**src/rtl/rs_issue_queue_pkg.sv**
```systemverilog
// Shared types for the reservation station: issue packet, bubble constant and execute-stage encodings.
// PRF tag width comes from the `PRF_width macro and falls back to 6 bits when it is not defined.
`ifndef PRF_width
`define PRF_width 6
`endif

package rs_issue_queue_pkg;

   localparam int PRF_W = `PRF_width;

   typedef enum logic [4:0] {
      ALU_ADDQ   = 5'h00,
      ALU_SUBQ   = 5'h01,
      ALU_AND    = 5'h02,
      ALU_BIC    = 5'h03,
      ALU_BIS    = 5'h04,
      ALU_ORNOT  = 5'h05,
      ALU_XOR    = 5'h06,
      ALU_EQV    = 5'h07,
      ALU_SRL    = 5'h08,
      ALU_SLL    = 5'h09,
      ALU_SRA    = 5'h0a,
      ALU_MULQ   = 5'h0b,
      ALU_CMPEQ  = 5'h0c,
      ALU_CMPLT  = 5'h0d,
      ALU_CMPLE  = 5'h0e,
      ALU_CMPULT = 5'h0f,
      ALU_CMPULE = 5'h10
   } alu_func_t;

   typedef enum logic [1:0] {
      ALU_OPA_IS_REGA     = 2'h0,
      ALU_OPA_IS_MEM_DISP = 2'h1,
      ALU_OPA_IS_NPC      = 2'h2,
      ALU_OPA_IS_NOT3     = 2'h3
   } alu_opa_t;

   typedef enum logic [1:0] {
      ALU_OPB_IS_REGB    = 2'h0,
      ALU_OPB_IS_ALU_IMM = 2'h1,
      ALU_OPB_IS_BR_DISP = 2'h2
   } alu_opb_t;

   typedef struct packed {
      alu_func_t        opcode;
      alu_opa_t         opa_select;
      alu_opb_t         opb_select;
      logic [31:0]      inst;
      logic [63:0]      npc;
      logic [63:0]      pred_target;
      logic             cond_branch;
      logic             uncond_branch;
      logic             rd_mem;
      logic             wr_mem;
      logic             ldl_mem;
      logic             stc_mem;
      logic             cpuid;
      logic [PRF_W-1:0] src_a;
      logic [PRF_W-1:0] src_b;
      logic [PRF_W-1:0] dest;
   } rs_pkt_t;

   localparam rs_pkt_t RS_BUBBLE = '{
      opcode:        ALU_ADDQ,
      opa_select:    ALU_OPA_IS_REGA,
      opb_select:    ALU_OPB_IS_REGB,
      inst:          32'h0,
      npc:           64'h0,
      pred_target:   64'h0,
      cond_branch:   1'b0,
      uncond_branch: 1'b0,
      rd_mem:        1'b0,
      wr_mem:        1'b0,
      ldl_mem:       1'b0,
      stc_mem:       1'b0,
      cpuid:         1'b0,
      src_a:         '0,
      src_b:         '0,
      dest:          '0
   };

   function automatic logic is_mulq(input rs_pkt_t p);
      return p.opcode == ALU_MULQ;
   endfunction

endpackage

```
**src/rtl/rs_issue_queue_select.sv**
```systemverilog
// Combinational picker: one-hot grant to the requester with the largest age, lowest index on ties.
// With all ages tied at zero it degenerates to plain lowest-index priority.
module rs_issue_queue_select
   import rs_issue_queue_pkg::*;
#(
   parameter int N     = 8,
   parameter int AGE_W = 3
) (
   input  logic [N-1:0]            req,
   input  logic [N-1:0][AGE_W-1:0] age,
   output logic [N-1:0]            gnt,
   output logic                    gnt_valid
);

   logic [AGE_W-1:0] best_age;

   always_comb begin
      gnt       = '0;
      gnt_valid = 1'b0;
      best_age  = '0;
      for (int i = 0; i < N; i++) begin
         // strict compare keeps the earlier index on equal age
         if (req[i] && (!gnt_valid || (age[i] > best_age))) begin
            gnt       = '0;
            gnt[i]    = 1'b1;
            gnt_valid = 1'b1;
            best_age  = age[i];
         end
      end
   end

endmodule

```
**src/rtl/rs_issue_queue.sv**
```systemverilog
// Reservation station feeding the execute-stage issue register; CDB wakeup, mult/stall back-pressure, flush.
// Define RS_AGE_SELECT_EN to pick the oldest eligible entry instead of the lowest index.
module rs_issue_queue
   import rs_issue_queue_pkg::*;
#(
   parameter int RS_ENTRIES = 8
) (
   input  logic                            clock,
   input  logic                            reset,
   input  logic                            disp_valid_in,
   input  rs_pkt_t                         disp_pkt_in,
   input  logic                            disp_srcA_ready_in,
   input  logic                            disp_srcB_ready_in,
   input  logic [PRF_W-1:0]                ex_CDB_tag_in,
   input  logic                            ex_CDB_arb_stall_in,
   input  logic                            ex_MULT_busy_in,
   input  logic                            ROB_branch_mispredict_in,
   output logic                            rs_full_out,
   output logic [$clog2(RS_ENTRIES):0]     rs_free_cnt_out,
   output rs_pkt_t                         rs_ex_pkt_out
);

   localparam int CNT_W = $clog2(RS_ENTRIES) + 1;
   localparam int AGE_W = $clog2(RS_ENTRIES);

   logic [RS_ENTRIES-1:0] valid_q, valid_d;
   logic [RS_ENTRIES-1:0] rdy_a_q, rdy_a_d;
   logic [RS_ENTRIES-1:0] rdy_b_q, rdy_b_d;
   rs_pkt_t               pkt_q [RS_ENTRIES];
   rs_pkt_t               pkt_d [RS_ENTRIES];
   rs_pkt_t               ex_pkt_q, ex_pkt_d;
   logic [CNT_W-1:0]      free_cnt_q, free_cnt_d;
   logic                  rs_full_q, rs_full_d;

   logic [RS_ENTRIES-1:0]            elig;
   logic [RS_ENTRIES-1:0]            iss_gnt;
   logic                             iss_valid;
   logic [RS_ENTRIES-1:0]            free_gnt;
   logic                             free_valid;
   logic [RS_ENTRIES-1:0][AGE_W-1:0] age_sel;
   rs_pkt_t                          iss_pkt;
   logic                             cdb_hit;
   logic                             disp_rdy_a;
   logic                             disp_rdy_b;
   logic                             disp_accept;
   logic                             issue_fire;

   assign cdb_hit    = (ex_CDB_tag_in != '0);
   assign disp_rdy_a = disp_srcA_ready_in || (disp_pkt_in.src_a == '0) ||
                       (cdb_hit && (disp_pkt_in.src_a == ex_CDB_tag_in));
   assign disp_rdy_b = disp_srcB_ready_in || (disp_pkt_in.src_b == '0) ||
                       (cdb_hit && (disp_pkt_in.src_b == ex_CDB_tag_in));

   // free-slot search works off registered occupancy, so a slot vacated by issue waits a cycle
   assign disp_accept = disp_valid_in && !rs_full_q && free_valid && !ROB_branch_mispredict_in;
   assign issue_fire  = iss_valid && !ex_CDB_arb_stall_in && !ROB_branch_mispredict_in;

   always_comb begin
      elig = '0;
      for (int i = 0; i < RS_ENTRIES; i++) begin
         elig[i] = valid_q[i] && rdy_a_q[i] && rdy_b_q[i] &&
                   !(is_mulq(pkt_q[i]) && ex_MULT_busy_in);
      end
   end

`ifdef RS_AGE_SELECT_EN
   logic [RS_ENTRIES-1:0][AGE_W-1:0] age_q, age_d;

   assign age_sel = age_q;

   always_comb begin
      age_d = age_q;
      for (int i = 0; i < RS_ENTRIES; i++) begin
         if (disp_accept && free_gnt[i]) begin
            age_d[i] = '0;
         end else if (valid_q[i] && (age_q[i] != '1)) begin
            age_d[i] = age_q[i] + AGE_W'(1);
         end
      end
      if (ROB_branch_mispredict_in) begin
         age_d = '0;
      end
   end

   always_ff @(posedge clock) begin
      if (reset) begin
         age_q <= '0;
      end else begin
         age_q <= age_d;
      end
   end
`else
   assign age_sel = '0;
`endif

   rs_issue_queue_select #(.N(RS_ENTRIES), .AGE_W(AGE_W)) u_issue_sel (
      .req       (elig),
      .age       (age_sel),
      .gnt       (iss_gnt),
      .gnt_valid (iss_valid)
   );

   rs_issue_queue_select #(.N(RS_ENTRIES), .AGE_W(AGE_W)) u_free_sel (
      .req       (~valid_q),
      .age       ('0),
      .gnt       (free_gnt),
      .gnt_valid (free_valid)
   );

   always_comb begin
      iss_pkt = RS_BUBBLE;
      for (int i = 0; i < RS_ENTRIES; i++) begin
         if (iss_gnt[i]) begin
            iss_pkt = pkt_q[i];
         end
      end
   end

   always_comb begin
      valid_d = valid_q;
      rdy_a_d = rdy_a_q;
      rdy_b_d = rdy_b_q;
      pkt_d   = pkt_q;
      for (int i = 0; i < RS_ENTRIES; i++) begin
         if (valid_q[i] && cdb_hit && (pkt_q[i].src_a == ex_CDB_tag_in)) begin
            rdy_a_d[i] = 1'b1;
         end
         if (valid_q[i] && cdb_hit && (pkt_q[i].src_b == ex_CDB_tag_in)) begin
            rdy_b_d[i] = 1'b1;
         end
         if (issue_fire && iss_gnt[i]) begin
            valid_d[i] = 1'b0;
         end
         if (disp_accept && free_gnt[i]) begin
            valid_d[i] = 1'b1;
            pkt_d[i]   = disp_pkt_in;
            rdy_a_d[i] = disp_rdy_a;
            rdy_b_d[i] = disp_rdy_b;
         end
      end
      if (ROB_branch_mispredict_in) begin
         valid_d = '0;
      end
   end

   always_comb begin
      if (ROB_branch_mispredict_in) begin
         ex_pkt_d   = RS_BUBBLE;
         free_cnt_d = CNT_W'(RS_ENTRIES);
      end else begin
         ex_pkt_d   = ex_CDB_arb_stall_in ? ex_pkt_q : iss_pkt;
         free_cnt_d = free_cnt_q + CNT_W'(issue_fire) - CNT_W'(disp_accept);
      end
      rs_full_d = (free_cnt_d == '0);
   end

   always_ff @(posedge clock) begin
      if (reset) begin
         valid_q    <= '0;
         rdy_a_q    <= '0;
         rdy_b_q    <= '0;
         ex_pkt_q   <= RS_BUBBLE;
         free_cnt_q <= CNT_W'(RS_ENTRIES);
         rs_full_q  <= 1'b0;
      end else begin
         valid_q    <= valid_d;
         rdy_a_q    <= rdy_a_d;
         rdy_b_q    <= rdy_b_d;
         ex_pkt_q   <= ex_pkt_d;
         free_cnt_q <= free_cnt_d;
         rs_full_q  <= rs_full_d;
      end
   end

   // payload is qualified by valid_q, so it needs no reset
   always_ff @(posedge clock) begin
      pkt_q <= pkt_d;
   end

`ifndef SYNTHESIS
   always_ff @(posedge clock) begin
      if (!reset) begin
         assert (!(disp_valid_in && rs_full_q))
            else $warning("rs_issue_queue: dispatch dropped, queue full");
      end
   end
`endif

   assign rs_ex_pkt_out   = ex_pkt_q;
   assign rs_free_cnt_out = free_cnt_q;
   assign rs_full_out     = rs_full_q;

endmodule

```
**config.mk**
```make
export PLATFORM = ihp-sg13g2
export DESIGN_NAME = rs_issue_queue
export DESIGN_NICKNAME = d
export VERILOG_FILES = /design/src/rtl/rs_issue_queue_pkg.sv /design/src/rtl/rs_issue_queue_select.sv /design/src/rtl/rs_issue_queue.sv
export SDC_FILE = /design/constraint.sdc
export NUM_CORES = 2
export LEC_CHECK = 0
export BUFFER_PORTS_ARGS = -buffer_cell sg13g2_buf_4
export CAP_MARGIN = 10
export CORE_ASPECT_RATIO = 0.9
export CORE_MARGIN = 35
export CORE_UTILIZATION = 60
export DETAILED_ROUTE_END_ITERATION = 8
export PLACE_DENSITY = 0.87
export SLEW_MARGIN = 5
export SYNTH_ARGS = -nofsm -noshare
export SYNTH_HDL_FRONTEND = slang
export SYNTH_SLANG_ARGS = --single-unit
```
**constraint.sdc**
```tcl
create_clock -name clock -period 2.6 [get_ports clock]
set_clock_uncertainty 0.15 [all_clocks]
set_input_delay 0.13 -clock clock [delete_from_list [all_inputs] [get_ports clock]]
set_output_delay 0.13 -clock clock [all_outputs]
set_load 0.01 [all_outputs]
```
==> key figures <==
Synth
  – Cell variety after synth: 33
  – Seq/Total Area, Yosys: 0.596
  – YS warnings: 1
  – Largest family of logic cells by synthesized area: multiplexers
  – Synth Cell Area: 146000 um2
  – Multiplexer area fraction after synthesis: 0.190
  – Mapped Avg Cell Area: 22.8 um2
  – Xor/xnor share of the synthesized area: 0.0111
  – Simple-gate share of the synthesized area: 0.0382
  – Post-Synthesis Cells: 6385
  – #FFs+latches synth: 1775
  – Compound-gate portion of the synthesized area: 0.105

Clocking
  – CTS sink count: 1775
  – CTS tree: done
  – Total CTS buffers: 271
  – Root buf cell: buf_16
  – Clk slew on worst S/H paths: ~0.02 ns
  – CTS max path bufs: 4
  – H-tree depth: 5
  – Clock Latency Late Sink: 0.45 ns
  – Post-CTS Setup Bufs: 0

Cells and area
  – Non-filler cells, final: roughly 9200
  – Area delta synth->final: 24.2%
  – Core Util, Final: 0.750
  – Final nets: 9353
  – Multi-input gate area: 50300 um2
  – Share of layout cells above drive strength 1: 0.0940
  – Final instance area: 181000 um2
  – FF+latch area: just under 90000 um2
  – Fillers: 8445

Detailed routing
  – Metal3 wire length: 140000 um
  – Routed via count: between 50000 and 60000
  – Post-Route WL: 327000 um
  – WL Metal2: 168000 um
  – DRC viols: 0
  – DRT iter0 DRCs: 3689
  – Metal4 WL: 18400 um
  – Final antenna-violating net count: 0
  – WL per Instance: between 30 and 40 um
  – DRT Pass-1 Iters: 5
  – Vias per cell: between 6 and 7

STA
  – Post-route clock period utilization: 0.956
  – Rel. slew slack: 0.709
  – Minimum clock period: between 2 and 2.5 ns
  – Final slew viol count: 0
  – RSZ-0062 raised after global routing: false
  – Final Hold Viols: 0
  – Max-fanout violation count: 2
  – Fin worst setup slack: 0.115 ns
  – Final setup violation count: 0
  – Final hold slack: a little over 0.1 ns
  – Least-Margin Pin Slew: roughly 0.73 ns
  – Max Freq: around 400 MHz
  – Total negative setup slack: 0 ns

Critical path
  – Crit path DAT: around 2.7 ns
  – CP Capture Type: flip-flop
  – Req. time, crit path: 2.77 ns
  – Crit path max fanout: 8
  – CP startpoint kind: input port
  – WS Path Type: input port to flip-flop

GRT
  – Vias in the first global route: approximately 61000
  – Global-route wire length before repair: 484000 um
  – Initial antenna violation count: 3
  – Largest net degree at the start of global routing: 17
  – GRT Total Usage: 0.129
  – Grt total ovfl: 0

Placed design
  – Buffers on Ports: 406
  – Dpl cells: 8668
  – DP Area: 165000 um2
  – Placer Congestion: 0.521
  – DP Wirelength: 235000 um
  – Pre-CTS setup slack: 0.189 ns

Die
  – Die width: 590 um
  – Initial Utilization: 0.604
  – Die Y: 538 um
  – Die area: 317000 um2
  – Tap cells: 0
  – Core area: ~240000 um2
  – Rows: 123
  – I/O pin total: between 400 and 500

Outcome
  – Failing checks: max-fanout violations
  – Status: finished with violations

Flow run
  – Number of max-cap violations: 0

Power
  – Pleak: 5350 nW
  – Power Total: 65.5 mW
  – Power per cell area: around 360 nW/um2
  – Worst IR drop on VDD: 13.7 mV

Worst hold path
  – Hold crit path type: input port to flip-flop
## routing by layer
metal | track usage | vias up | part of all wire
Metal4 | 0.00930 | 21 | 0.056
Metal5 | 0 | - | 0.00045
Metal2 | 0.317 | 27800 | 0.51
Metal3 | 0.200 | 2352 | 0.43
Metal1 | - | 28100 | -
## registers in the layout, summed over array words and instances (netlist names)
| register | flops |
|---|---|
| pkt_q | 1552 |
| rs_ex_pkt_out | 194 |
| rdy_a_q | 8 |
| rdy_b_q | 8 |
| valid_q | 8 |
| rs_free_cnt_out | 4 |
| rs_full_out | 1 |
## layout make-up
class,count,area share
Sequential cell,1775,0.480
Multi-Input combinational cell,3476,0.278
Timing Repair Buffer,1434,0.0901
Tie cell,1775,0.0711
Clock buffer,273,0.0684
Inverter,412,0.0124
Antenna cell,8,0.000240
Clock inverter,1,0.0000300
## worst max-delay path, stage by stage
cell,delay [ns]
dlygate4sd3_1,0.40
buf_4,0.11
nor2_1,0.09
nand2_1,0.13
dlygate4sd3_1,0.44
nor2_1,0.10
nand3_1,0.21
nor2_1,0.18
buf_8,0.18
buf_4,0.17
buf_4,0.14
buf_1,0.17
mux2_1,0.20
## cells in the final DEF, fill, tap and decap left out, drive strengths merged, types with 31 or more instances in the layout
| cell type | netlist | layout |
|---|---|---|
| mux2 | 1528 | 1528 |
| xnor2 | 72 | 72 |
| nand4 | 31 | 31 |
| o21ai | 232 | 232 |
| buf | 721 | 1503 |
| nand2b | 179 | 179 |
| dfrbpq | 1775 | 1775 |
| a22oi | 206 | 206 |
| xor2 | 40 | 40 |
| tiehi | 1 | 1775 |
| and2 | 193 | 193 |
| dlygate4sd3 | 0 | 204 |
| a21o | 185 | 185 |
| nand2 | 77 | 77 |
| inv | 412 | 413 |
| a221oi | 586 | 586 |
## Yosys cell counts
cell type  instances  area (um2)
nor2_2             1        10.9
xor2_1            40         581
a221oi_1         586        8510
buf_2            209        1900
nor2_1            25         181
mux2_1          1528       27700
and3_1            15         191
a22oi_1          206        2230
a21o_1           185        2350
dfrbpq_1        1775       87000
nand4_1           31         337
or3_1              1        12.7
nor2b_1           15         136
xnor2_1           72        1050
nand2_1           77         559
nor4_1            26         283
nor2b_2            2        25.4
o21ai_1          232        2100
a21oi_1           19         172
or2_1              8        72.6
nand3b_1           2        25.4
tiehi              1        7.26
buf_8             22         519
and2_1           193        1750
buf_4             51         740
buf_1            438        3180
nand3_1           13         118
inv_1            412        2240
or4_1              8         116
nand2b_1         179        1620
nor3_1             7        63.5
and4_1             5        72.6
buf_16             1        45.4
## where the power goes
group          internal, mW  switching [mW]
sequential             38.8           0.599
combinational          1.28            1.38
clock                  15.3            8.20
## cell families (layout without fill, tap and decap cells)
family                 after synthesis  count (layout)
AND/OR/NAND/NOR                    608             608
flip-flops                        1775            1775
AO/OA/AOI/OAI                     1228            1228
XOR/XNOR                           112             112
buffers and inverters             1133            2120
other                                1            1783
multiplexers                      1528            1528
## what timing repair did
action | CTS | global route
hold endpoints to repair | 1580 | 1
hold buffers | 203 | 1
gates resized for setup | 0 | 2
setup endpoints to repair | 0 | 9
## final timing paths
| kind | start | end | slack [ns] | cells past startpoint |
|---|---|---|---|---|
| worst max-delay path | ROB_branch_mispredict_in | pkt_q[220] | 0.11 | 13 |
| worst min register to register | rs_ex_pkt_out[79] | rs_ex_pkt_out[79] | 0.16 | 2 |
| worst max register to register | rs_full_out | pkt_q[220] | 0.13 | 11 |
| worst min-delay path | ex_CDB_tag_in[2] | rdy_b_q[0] | 0.10 | 5 |
No activity file was read; power rests on OpenSTA's default activity.
